<file path="src/rtl/multicycle_divider_pkg.sv">
// Shared definitions for the iterative divider: op encodings, FSM states and counter sizing.
`timescale 1ns/1ps
package multicycle_divider_pkg;

    localparam int unsigned XLEN_DEFAULT  = 32;
    localparam int unsigned CNT_W_DEFAULT = $clog2(XLEN_DEFAULT);

    // funct3[1:0] of the RV32M divide group
    localparam logic [1:0] OP_DIV  = 2'b00;
    localparam logic [1:0] OP_DIVU = 2'b01;
    localparam logic [1:0] OP_REM  = 2'b10;
    localparam logic [1:0] OP_REMU = 2'b11;

    typedef enum logic [1:0] {
        ST_IDLE  = 2'd0,
        ST_CALC  = 2'd1,
        ST_FIXUP = 2'd2,
        ST_DONE  = 2'd3
    } state_e;

    function automatic int unsigned cnt_width(input int unsigned xlen);
        return $clog2(xlen);
    endfunction

endpackage

</file>
<file path="src/rtl/leading_zero_count.sv">
// Combinational leading-zero counter; only built when DIV_EARLY_OUT_EN is defined.
`ifdef DIV_EARLY_OUT_EN
`timescale 1ns/1ps
module leading_zero_count #(
    parameter int unsigned XLEN = 32
) (
    input  logic [XLEN-1:0]       value_i,
    output logic [$clog2(XLEN):0] count_o
);

    localparam int unsigned LZ_W = $clog2(XLEN) + 1;

    logic found;

    // Scan from the MSB; the first set bit fixes the count, all-zero yields XLEN.
    always_comb begin
        count_o = LZ_W'(XLEN);
        found   = 1'b0;
        for (int i = int'(XLEN) - 1; i >= 0; i--) begin
            if (!found && value_i[i]) begin
                count_o = LZ_W'(int'(XLEN) - 1 - i);
                found   = 1'b1;
            end
        end
    end

endmodule
`endif

</file>
<file path="src/rtl/multicycle_divider.sv">
// Iterative restoring divider (DIV/DIVU/REM/REMU) with start/busy/done/ack handshake and flush.
// Build option DIV_EARLY_OUT_EN skips the leading zero quotient bits of small dividends.
`timescale 1ns/1ps
module multicycle_divider
    import multicycle_divider_pkg::*;
#(
    parameter int unsigned XLEN = XLEN_DEFAULT
) (
    input  logic            clk_i,
    input  logic            reset_i,
    input  logic            start_i,
    input  logic [1:0]      op_i,
    input  logic [XLEN-1:0] dividend_i,
    input  logic [XLEN-1:0] divisor_i,
    input  logic            flush_i,
    input  logic            ack_i,
    output logic            busy_o,
    output logic            done_o,
    output logic [XLEN-1:0] result_o
);

    localparam int unsigned     CNT_W   = cnt_width(XLEN);
    localparam logic [XLEN-1:0] INT_MIN = {1'b1, {(XLEN-1){1'b0}}};

    state_e            state_q, state_d;
    logic [CNT_W-1:0]  cnt_q, cnt_d;
    logic [XLEN-1:0]   a_q, a_d, b_q, b_d, r_q, r_d, q_q, q_d;
    logic [XLEN-1:0]   result_q, result_d;
    logic              is_rem_q, is_rem_d, neg_quo_q, neg_quo_d, neg_rem_q, neg_rem_d;
    logic              busy_q, busy_d, done_q, done_d;

    logic              signed_op_c, a_neg_c, b_neg_c, ovf_c, accept_c, ge_c;
    logic [XLEN-1:0]   a_abs_c, b_abs_c;
    logic [XLEN:0]     r_prime_c;
    logic [CNT_W-1:0]  cnt_init_c;

    assign signed_op_c = ~op_i[0];
    assign a_neg_c     = signed_op_c & dividend_i[XLEN-1];
    assign b_neg_c     = signed_op_c & divisor_i[XLEN-1];
    assign a_abs_c     = a_neg_c ? -dividend_i : dividend_i;
    assign b_abs_c     = b_neg_c ? -divisor_i  : divisor_i;
    assign ovf_c       = signed_op_c && (dividend_i == INT_MIN) && (divisor_i == '1);
    assign accept_c    = start_i && !flush_i &&
                         ((state_q == ST_IDLE) || ((state_q == ST_DONE) && ack_i));

    // One restoring step: shift in the next dividend bit and trial-subtract.
    assign r_prime_c   = {r_q, a_q[cnt_q]};
    assign ge_c        = r_prime_c >= {1'b0, b_q};

`ifdef DIV_EARLY_OUT_EN
    localparam int unsigned LZ_W = CNT_W + 1;
    logic [LZ_W-1:0] lz_c;

    leading_zero_count #(.XLEN(XLEN)) u_lzc (
        .value_i (a_abs_c),
        .count_o (lz_c)
    );

    assign cnt_init_c = CNT_W'(LZ_W'(XLEN - 1) - lz_c);
`else
    assign cnt_init_c = CNT_W'(XLEN - 1);
`endif

    always_comb begin
        state_d   = state_q;
        cnt_d     = cnt_q;
        a_d       = a_q;
        b_d       = b_q;
        r_d       = r_q;
        q_d       = q_q;
        result_d  = result_q;
        is_rem_d  = is_rem_q;
        neg_quo_d = neg_quo_q;
        neg_rem_d = neg_rem_q;

        unique case (state_q)
            ST_CALC: begin
                q_d = {q_q[XLEN-2:0], ge_c};
                r_d = ge_c ? XLEN'(r_prime_c - {1'b0, b_q}) : r_prime_c[XLEN-1:0];
                if (cnt_q == '0) begin
                    state_d = ST_FIXUP;
                end else begin
                    cnt_d = cnt_q - CNT_W'(1);
                end
            end
            ST_FIXUP: begin
                result_d = is_rem_q ? (neg_rem_q ? -r_q : r_q)
                                    : (neg_quo_q ? -q_q : q_q);
                state_d  = ST_DONE;
            end
            ST_DONE: begin
                if (ack_i) state_d = ST_IDLE;
            end
            default: ;
        endcase

        // Launch a new operation; special cases resolve straight to DONE.
        if (accept_c) begin
            a_d       = a_abs_c;
            b_d       = b_abs_c;
            r_d       = '0;
            q_d       = '0;
            cnt_d     = cnt_init_c;
            is_rem_d  = op_i[1];
            neg_quo_d = (op_i == OP_DIV) && (a_neg_c != b_neg_c);
            neg_rem_d = (op_i == OP_REM) && a_neg_c;
            if (divisor_i == '0) begin
                result_d = op_i[1] ? dividend_i : '1;
                state_d  = ST_DONE;
            end else if (ovf_c) begin
                result_d = op_i[1] ? '0 : INT_MIN;
                state_d  = ST_DONE;
`ifdef DIV_EARLY_OUT_EN
            end else if (a_abs_c == '0) begin
                result_d = '0;
                state_d  = ST_DONE;
`endif
            end else begin
                state_d  = ST_CALC;
            end
        end

        if (flush_i) begin
            state_d  = ST_IDLE;
            result_d = result_q;
        end

        busy_d = (state_d == ST_CALC) || (state_d == ST_FIXUP);
        done_d = (state_d == ST_DONE);
    end

    always_ff @(posedge clk_i or posedge reset_i) begin
        if (reset_i) begin
            state_q   <= ST_IDLE;
            cnt_q     <= '0;
            a_q       <= '0;
            b_q       <= '0;
            r_q       <= '0;
            q_q       <= '0;
            result_q  <= '0;
            is_rem_q  <= 1'b0;
            neg_quo_q <= 1'b0;
            neg_rem_q <= 1'b0;
            busy_q    <= 1'b0;
            done_q    <= 1'b0;
        end else begin
            state_q   <= state_d;
            cnt_q     <= cnt_d;
            a_q       <= a_d;
            b_q       <= b_d;
            r_q       <= r_d;
            q_q       <= q_d;
            result_q  <= result_d;
            is_rem_q  <= is_rem_d;
            neg_quo_q <= neg_quo_d;
            neg_rem_q <= neg_rem_d;
            busy_q    <= busy_d;
            done_q    <= done_d;
        end
    end

    assign busy_o   = busy_q;
    assign done_o   = done_q;
    assign result_o = result_q;

endmodule

</file>
<file path="config.mk">
export PLATFORM = ihp-sg13g2
export DESIGN_NAME = multicycle_divider
export DESIGN_NICKNAME = d
export VERILOG_FILES = /design/src/rtl/multicycle_divider_pkg.sv /design/src/rtl/leading_zero_count.sv /design/src/rtl/multicycle_divider.sv
export SDC_FILE = /design/constraint.sdc
export NUM_CORES = 1
export LEC_CHECK = 0
export ABC_AREA = 1
export BUFFER_PORTS_ARGS = -buffer_cell sg13g2_buf_2
export CAP_MARGIN = 10
export CORE_UTILIZATION = 35
export DETAILED_ROUTE_END_ITERATION = 10
export MAX_ROUTING_LAYER = Metal4
export PLACE_DENSITY = 0.49
export SYNTH_ARGS = -nofsm -noshare
export SYNTH_HDL_FRONTEND = slang
export SYNTH_HIERARCHICAL = 1
export SYNTH_SLANG_ARGS = --single-unit
</file>
<file path="constraint.sdc">
create_clock -name clk_i -period 5.97 [get_ports clk_i]
set_input_delay 0.8955 -clock clk_i [delete_from_list [all_inputs] [get_ports clk_i]]
set_output_delay 0.8955 -clock clk_i [all_outputs]
set_load 0.03 [all_outputs]
</file>
* Yosys cells after proc, flatten, opt, wreduce, memory -nomap -nowiden
Cells that the tools add are included.
** Operators by class
- Add/subtract/negate cells :: 6
- Muxes and demuxes :: 28
- Order comparisons :: 2
- Eq/ne operators :: 11
- Reduce and logical (&&, ||, !) cells :: 16
- Bitwise operators :: 3
** Operators by type and width (number)
- 32-bit two-way mux :: 16
- 32-bit negator :: 4
- 32-bit equality test (second input constant) :: 2
- 33-bit by 32-bit greater-or-equal comparator with 1-bit output :: 1
- 32-bit logical NOT :: 1
- 32-bit subtractor :: 1
- 5-bit two-way mux :: 3
- 2-bit two-way mux :: 6
- 2-bit equality test (second input constant) :: 5
- 1-bit logical AND :: 7
- 5-bit by 6-bit less-than comparator with 1-bit output (second input constant) :: 1
- 2-bit one-hot mux with 3 select lines :: 1
- 1-bit binary-select mux with 5-bit select :: 1
- 5-bit logical NOT :: 1
- 5-bit by 1-bit subtractor with 5-bit output (second input constant) :: 1
- 2-bit by 1-bit equality test with 1-bit output (second input constant) :: 2
- 2-bit logical NOT :: 2
- 1-bit AND :: 2
- 1-bit logical OR :: 2
- 2-bit != test (second input constant) :: 1
- 2-bit AND reduction :: 1
- 2-bit nonzero test :: 1
- 1-bit logical NOT :: 1
- 1-bit two-way mux :: 1
- other kinds (2) :: 2
** Storage, ports and cells
- Input port bits :: 71
- Register bits after elaboration :: 172
- Output and inout port bits :: 34

* Depth between registers and ports, before layout
Gate-level depths: netlist of run 1.
- Word-level depth :: 9
- Mapped depth :: 36
- Mapped depth without buffers :: 35

* Worst setup path before layout of run 1
OpenSTA, ideal clock, no wires.
- Path type :: input -> register
- From :: input port divisor_i[3]
- To :: register result_q[1] (netlist: result_o[1])
- Library setup time :: 0.132 ns
- Stages on the path :: 32
- Arrival :: 3.421 ns
- Path buffers :: 2
- Path slack :: 2.418 ns
- Path through :: inv_1 nand4_1 nor2_2 nand2_2 nor2_2 nand3_1 nor2_2 nand2b_1 nor2_2 nand2b_1 nand2b_1 nor2_2 nand2_1 nor2_2 nand2b_1 nand2b_1 nor2_2 nand2_2 nor2_2 nand3_1 nor3_2 nand3_1 nor2_2 nand2_2 nor3_2 buf_8 nor2_2 inv_8 buf_16 nor2_2 nor3_2 a21oi_2
** RTL lines
- start, declared :: line multicycle_divider.sv:14 : input logic [XLEN-1:0] divisor_i,
- end signal, assigned :: line multicycle_divider.sv:153 : result_q <= result_d;
- end, declared :: line multicycle_divider.sv:28 : logic [XLEN-1:0] result_q, result_d;

==> summary.md, run 1 <==
The run finished, with violations left. The final reports fail on fanout limit. After floorplanning, the core was sized to cover 67100 sq um.

0 antenna diodes ended up in the layout. Number of standard cells after synthesis: 1877. The share of the Yosys chip area taken by registers is 35.2%. Of the total synthesized cell area, the portion taken by AND, OR, NAND and NOR gates is 27.8%. The run gives 34 as the count of cell types in the netlist. The vertical die dimension was 296 microns; the number of filler instances in the final layout was 4461. The number of buffers inserted for hold repair after clock tree synthesis was 0. The peak per-stage delay on the critical path came out at 0.38 ns.

Summed over all cells, the static leakage comes to 2.66 uW. For this block, wires on Metal2 add up to 29.2 mm. The final non-filler cell total was 2066; the max-fanout violation count was 1.

For the final routed database, the setup TNS stands at 0 ns. Including well taps, the total number of placed cells is 2005. The area enclosed by the die boundary is 87900 sq um. The kind of path behind the tightest hold check is reg -> reg. The run gives 0.00625 V as the maximum vdd ir drop.

At the worst endpoint, the required time is 6.22 ns. The number of H-tree branching levels was 5; the total detailed-routing wirelength was 58.2 mm. The dominant combinational cell family by area after synthesis was simple AND/OR/NAND/NOR gates. For this run, design rule violations remaining after detail routing come to 0.

The number of failing setup endpoints in the final timing report is 0, and the Metal4 wire length is 1.57 mm. Buffers placed on the I/O ports in this run total 104. The total global-route track usage came out at 11.9%. TritonCTS built the clock tree.

Number of nets in the final layout: 2127. The area overhead of the layout relative to synthesis works out to 8.48%. The run gives 27.4 mm as the Metal3 routed wirelength. Yosys printed 3 warnings. The total CTS buffers came out at 49. Once the floorplan was initialized, standard cells occupied 35.7% of the core.

Summing the areas of all xor and xnor instances in the mapped netlist gives 5.46% of the synthesized area. Post-CTS timing repair inserted 0 buffers for setup. Entering global routing, the biggest net connects 17 pins. Clock-pin slew was measured on the worst setup and hold paths at 0.03 ns. The capturing element type of the critical path was a flop. Power spread over the standard cell area amounts to 176 nW/um^2. At the end of the flow the core is filled with cells to 38.7%. Well-tap cell count: 0. Each instance of the synthesized netlist takes up on average 12.8 sq um. The biggest fanout along the worst timing path is 8, and the number of I/O pins is 105. Of the available clock period, the critical path in the final layout requires 72.9%. The cell at the root of the clock tree was sg13g2_buf_8. The cell at the slowest stage of the critical path is sg13g2_nor3_2. The tools report the cell area after synthesis as 23900 sq um. The tools report the final number of max-transition violations as 0. The via count of the first global-routing pass was 13004; the buffering stage count on the worst path with inverters included was 5. The top cell family by delay on the critical path is simple AND/OR/NAND/NOR gates. The tightest slew margin relative to the limit was 76.7%.

The first global-routing pass estimated 88.6 mm of wire. The number of rows in the core area is 68. In this run, the number of DRC markers left after iteration 0 of detailed routing was 723. Across the routed clock network, the largest skew measured is 0.0112 ns. The buffer depth of the longest clock path is 3. Routability-driven placement finished with a final weighted congestion of 0.621. Dividing the detail-routed wire length by the instance count gives 28.2 microns. The die boundary width is 296 microns. At the later pin of the worst-skew pair, clock insertion delay measures 0.38 ns. Leaving out fill and tap cells, the most frequent cells in the layout are sg13g2_nand2_1, sg13g2_inv_1, sg13g2_a21oi_1. The time the worst path needs with I/O delays and setup was 4.35 ns.

Setup repair after global routing left no endpoint under its margin. The startpoint kind of the worst setup timing path was an input pin. Number of vias per cell: 6.10. For the pin with the worst max-slew slack, the measured transition is 0.584 ns. The compound-cell area share of the yosys netlist came out at 18.5%. CTS saw 172 sinks.

Hold violation total from the final report: 0. The signal arrival time at the worst endpoint is 4.60 ns, and the detailed-routing iteration count for the pre-antenna-repair pass is 4. For this run, the top clock speed supported by timing is 230 MHz.

The synthesis-stage register bit count is 172, and the total congestion overflow is 0. Of the cells placed in the final design, the portion with a size suffix greater than 1 is 15.2%. The final route contains 12594 vias.

Detailed placement ended at an HPWL of 47.6 mm. The post-CTS resize count was 0. The most common library cell in the layout ignoring fill and taps is sg13g2_nand2_1. The number of nets still failing antenna checks after routing came out at 0. The number of nets handed over by synthesis was 1948. In the synthesized netlist, mux cells make up 0% of the area. The run gives 0 as the number of antenna violations at the first check in global routing.

The most common cell type on the critical path is sg13g2_nor2_2. For the max-cap check violation count, the log shows 0. The worst setup path is of the in -> reg kind.
## per-stage QoR
step           setup slack (ns)  hold WS (ns)  total power (uW)  cell area, sq um
2_1_floorplan              1.94         0.265              3070             23900
3_3_place_gp               1.40         0.279              3370             24400
3_5_place_dp               1.27         0.285              3370             24400
4_1_cts                    1.69         0.294              4590             26000
5_1_grt                    1.24         0.319              4850             26000
6_report                   1.62         0.293              4580             26000
## final cells by class
class / count / area, sq um / area share (%)
Clock buffer: 49 / 1500 / 5.79
Clock inverter: 12 / 65.3 / 0.252
Inverter: 263 / 1580 / 6.09
Multi-Input combinational cell: 1320 / 12400 / 47.7
Sequential cell: 172 / 8430 / 32.5
Timing Repair Buffer: 250 / 2000 / 7.72
## final timing paths
path                                   start           end  slack, ns  depth (start not counted)
worst max-delay path            divisor_i[3]  result_o[16]       1.62                         33
worst min-delay path                 q_q[30]       q_q[30]       0.29                          2
worst max register to register      cnt_q[2]        r_q[0]       2.13                         35
worst min register to register       q_q[30]       q_q[30]       0.29                          2
max in group asynchronous            reset_i       r_q[22]       3.79                          7
min in group asynchronous            reset_i       b_q[12]       0.86                          2
## cell families after synthesis
group                  after synthesis
flip-flops                         172
AO/OA/AOI/OAI                      467
AND/OR/NAND/NOR                    763
buffers and inverters              385
XOR/XNOR                            90
## synth_stat cells (all sizes together)
library cell	number	area, sq um
buf	122	1540
nand3b	25	318
a22oi	22	239
nor4	10	142
nand2b	27	245
nor2b	6	54.4
nand2	273	2040
nor3	51	680
a221oi	2	29.0
a21oi	259	2460
xor2	10	145
o21ai	179	1620
and2	8	72.6
nand4	10	109
and3	3	38.1
dfrbpq	172	8430
xnor2	80	1160
a21o	5	63.5
nand3	106	962
nor2	244	1990
inv	263	1580
## registers in the layout, summed over array words and instances, names as in the netlist
register	cells
cnt_q	5
r_q	32
neg_rem_q	1
result_o	32
is_rem_q	1
busy_o	1
b_q	32
q_q	32
done_o	1
neg_quo_q	1
state_q	2
a_q	32
## where the power goes
group / internal [uW] / switching [uW]
registers: 1830 / 157
clock network: 802 / 411
logic: 473 / 902
## metal layers
layer / track usage [%] / up-vias / share of wire [%]
Metal1: - / 6561 / -
Metal5: - / - / 0
Metal4: 0.126 / 0 / 2.7
Metal3: 14.8 / 211 / 47
Metal2: 20.1 / 5822 / 50
## worst reg2reg max path, delay by kind of cell, from the launching register on
family | cells | stage delay (ns)
DFF | 1 | 0.25
buffers and inverters | 7 | 1.15
and+or+nand+nor | 26 | 2.15
AOI/OAI and AO/OA | 2 | 0.15
No activity file was read; power rests on OpenSTA's default activity.
==> run 2: changes to the inputs <==
Settings changed: ABC_AREA 1 to 0, PLACE_DENSITY 0.49 to 0.51.
Clock period 5.97 ns to 3.9 ns, I/O delays scaled along.
==> run 2 against run 1 <==
  * The flow still finishes with violations (fanout limit)
  * First-iteration DRC count is 30% lower
  * Sequential power grew 52%
  * Cell area down 5.3%
  * Final cell count fell by 14%
  * Synthesized cell count is 14% lower
==> summary.md, run 2 <==
The run finished, with violations left. The checks that failed: fanout limit. Among all stages on the critical path, the largest delay is contributed by sg13g2_a21o_1. The clock-pin transition on the worst setup and hold timing paths works out to 0.03 ns. The hold violation total from the final report is 0, and the via count of the first global-routing pass is 11676. Setup violations remaining at the end of the flow were counted as 0.

Entering global routing, the biggest net connects 17 pins. The cell area after synthesis is 22300 sq um, and the area overhead of the layout relative to synthesis is 10.2%. Of the total power, registers draw 43.3%.

In this run, post-CTS repair resized a total of 0 instances. The initial utilization of the core area, before any placement, comes to 35.5%. By instance count, the leading cell after synthesis is sg13g2_o21ai_1. The number of nets in the synthesized netlist is 1691. The top cell type by area accounts for 37.7% of the synthesized area. Summing over every cut layer, the via total after detailed routing is 11108.

The HPWL after detailed placement is 41.0 mm. Of the total power, the share spent switching nets is 29.9%. The worst hold path begins at a_q[7]. The buffer depth of the longest clock path was 3; the peak clock frequency supported by timing was 306 MHz. The number of antenna violations at the first check in global routing was 0. In this run the number of H-tree levels came out at 5. Pin placement for this block handled 105 I/O pins.

In this design, the critical path's most frequently occurring cell is sg13g2_a221oi_1. The average footprint of a synthesized cell is 13.8 sq um. The final number of max-transition violations was 0. Of all cell types, the one taking the most synthesized area is sg13g2_dfrbpq_1.

In the synthesized netlist, the cells that appear most often are sg13g2_o21ai_1, sg13g2_nand2_1, sg13g2_dfrbpq_1. The power per cell area was 285 nW/um^2. The tools report the capture point of the worst reg-to-reg path as r_q[6].

In the routed design, unresolved DRC markers number 0. The total overflow left after global routing is 0. The number of buffers inserted for hold repair after clock tree synthesis is 0, and the signal arrival time at the worst endpoint is 3.52 ns.

STA classifies the critical path startpoint as a flop. The Yosys step of the flow raised 3 warnings. Internal power comes to 4900 uW. TritonCTS built the clock tree. After detailed routing, the number of vias per cell comes to 6.26.

The logs give 4.15 ns for the critical path data required time and 36 for the count of cell types in the netlist. The total number of clock tree sinks was 172. Counting the buffers created by CTS gives 49. Summed over all layers, the routed wires come to 51.1 mm. The biggest fanout along the worst timing path is 8, and the leakage power figure is 2.49 uW. Beginning of the worst register-to-register path: cnt_q[2]. Summing the sequential cell areas from Yosys gives 37.7% of the chip area. The well-tap cell count was 0; the area enclosed by the die boundary was 82700 sq um. The run gives 0.63 ns as the setup slack of the most critical reg-to-reg path. Setup repair after global routing left no endpoint under its margin. Fill cells in the final layout number 4104. The total power consumption of the routed design is 7000 uW. The worst setup path is captured at a flop.

Measured in cells, the most critical reg-to-reg path has a length of 16. The count of buffers from port buffering is 104. For the detailed-routing iteration count for the pre-antenna-repair pass, the log shows 4. Across the routed clock network, the largest skew measured is 0.0128 ns. The tightest slew margin relative to the limit was 81.3%. The repair_antennas step left the layout with diodes totalling 0.

After synthesis, the cell types taking the most area are sg13g2_dfrbpq_1, sg13g2_o21ai_1, sg13g2_xnor2_1. In the synthesized netlist the dominant register cell turns out to be sg13g2_dfrbpq_1. The total global-route track usage came out at 11.2%. The kind of cell with the highest combined delay along the critical path is simple AND/OR/NAND/NOR gates. Traced cell by cell, the critical path runs through buf_1 > mux2_1 > mux4_1 > nor2b_1 > nor2_1 > nand4_1 > a221oi_1 > or3_1 > a221oi_1 > or2_1 > a221oi_1 > a21o_1 > buf_1 > nor2_1 > xnor2_1 > o21ai_1. The die boundary width is 288 microns, and the peak per-stage delay on the critical path is 0.29 ns.

The detail-routed net length per standard cell was 28.8 microns. For this design the total switching power over the nets is 2100 uW. The share of total power dissipated in the clock network is 26.4%. Leaving out fill and tap cells, the most frequent cells in the layout are sg13g2_o21ai_1, sg13g2_nand2_1, sg13g2_dfrbpq_1.

The worst setup path is of the reg -> reg kind. The number of violations reported at the end of detailed-routing iteration 0 is 503, and the number of rows in the core area is 66. The insertion delay of the later-clocked pin in the worst-skew pair is 0.38 ns. The vertical die dimension works out to 288 microns.

Across the run, the number of max-cap violations was 0. The final clock period utilization by the worst path is 83.8%. The worst-case IR drop observed on VDD is 0.00495 V. The layout cell share with drive strength beyond 1 works out to 9.41%. The first global-routing pass estimated 78.9 mm of wire. The logs give 62900 sq um for the area of the placeable core and 1835 for the number of nets in the final layout. Time the worst path needs with I/O delays and setup: 3.27 ns. The most common library cell in the layout ignoring fill and taps is sg13g2_o21ai_1. The placer's final routability congestion estimate is 0.639, and the worst hold path cell count is 2. For the pin with the worst max-slew slack, the measured transition is 0.470 ns. The tree is rooted in a sg13g2_buf_8. The logs give 1620 for the number of standard cells after synthesis and 30.3% for the share of total power in combinational logic. The synthesis-stage register bit count is 172. The kind of path behind the tightest hold check is reg -> reg.

The critical path contains buffers and inverters numbering 2 combined. For hold timing, the worst endpoint is a_q[7]. Adding up every negative setup slack in the final design gives 0 ns. For the max-fanout violation count, the log shows 1. Buffers added to address setup during post-CTS repair amount to 0. In this run the remaining antenna-violating nets after routing total 0.
==> run 2: cell count changes after synthesis, sizes merged, moves of 20 or more <==
cell,before,now
xnor2,80,137
xor2,10,44
o21ai,179,247
nand3,106,54
inv,263,88
nand2b,27,65
a21oi,259,69
nor2,244,114
nor2b,6,40
nand3b,25,5
buf,122,152
nand2,273,207
==> run 2: per-layer routing <==
metal / global-route usage, % / vias to the layer above / routed length, microns
Metal2: 19.0 / 5108 / 26800
Metal1: - / 5844 / -
Metal4: 0.234 / 0 / 841
Metal3: 13.8 / 156 / 23400
Metal5: - / - / 0
==> run 2: how the worst max path moves through the flow <==
stage                 startpoint           end  slack (ns)  depth (start not counted)
global route            cnt_q[2]        r_q[3]        0.34                         16
global placement    divisor_i[1]  result_o[25]        0.44                         16
detailed placement  divisor_i[1]  result_o[24]        0.41                         16
floorplan                reset_i        a_q[0]        0.18                          1
finish                  cnt_q[2]        r_q[6]        0.63                         16
CTS                     cnt_q[2]        r_q[6]        0.58                         16
==> run 2: cell families after synthesis <==
| kind of cell | after synthesis | share of synthesized area [%] |
|---|---|---|
| mux | 20 | 1.89 |
| buf+inv | 240 | 7.83 |
| simple gates | 643 | 25.3 |
| flops | 172 | 37.7 |
| compound gates | 364 | 15.5 |
| xor+xnor | 181 | 11.8 |
==> run 2: power by group through the flow <==
stage | clock network (uW) | logic (uW) | registers, uW
final | 1850 | 2120 | 3030
after global placement | 0 | 2090 | 3050
after CTS | 1870 | 2120 | 3030
after floorplan | 0 | 1820 | 2870
after detailed placement | 0 | 2110 | 3050
after global routing | 1950 | 2370 | 3070
==> run 2: area by class of cell <==
type | count | area (sq um) | share of cell area [%]
multi-input combinational | 1208 | 12100 | 49.4
timing repair buffer | 245 | 1970 | 8.00
clock buffer | 49 | 1500 | 6.12
clock inverter | 12 | 65.3 | 0.266
inverter | 88 | 479 | 1.95
sequential | 172 | 8430 | 34.3
==> run 2: stage by stage <==
step	setup slack, ns	utilization, %	hold WS (ns)	cell area (sq um)	instances
after global routing	0.335	39.1	0.301	24600	1774
final	0.630	39.1	0.280	24600	1774
after detailed placement	0.407	36.6	0.278	23000	1713
after global placement	0.436	36.6	0.274	23000	1713
after floorplan	0.184	-	0.262	22300	1620
after CTS	0.583	39.1	0.285	24600	1774
==> run 2: worst reg2reg max path, delay by kind of cell, from the launching register on <==
kind,cells,stage delay (ns)
flip-flops,1,0.27
buffers and inverters,2,0.46
multiplexers,2,0.43
AO/OA/AOI/OAI,5,0.90
XOR/XNOR,1,0.11
AND/OR/NAND/NOR,6,0.99
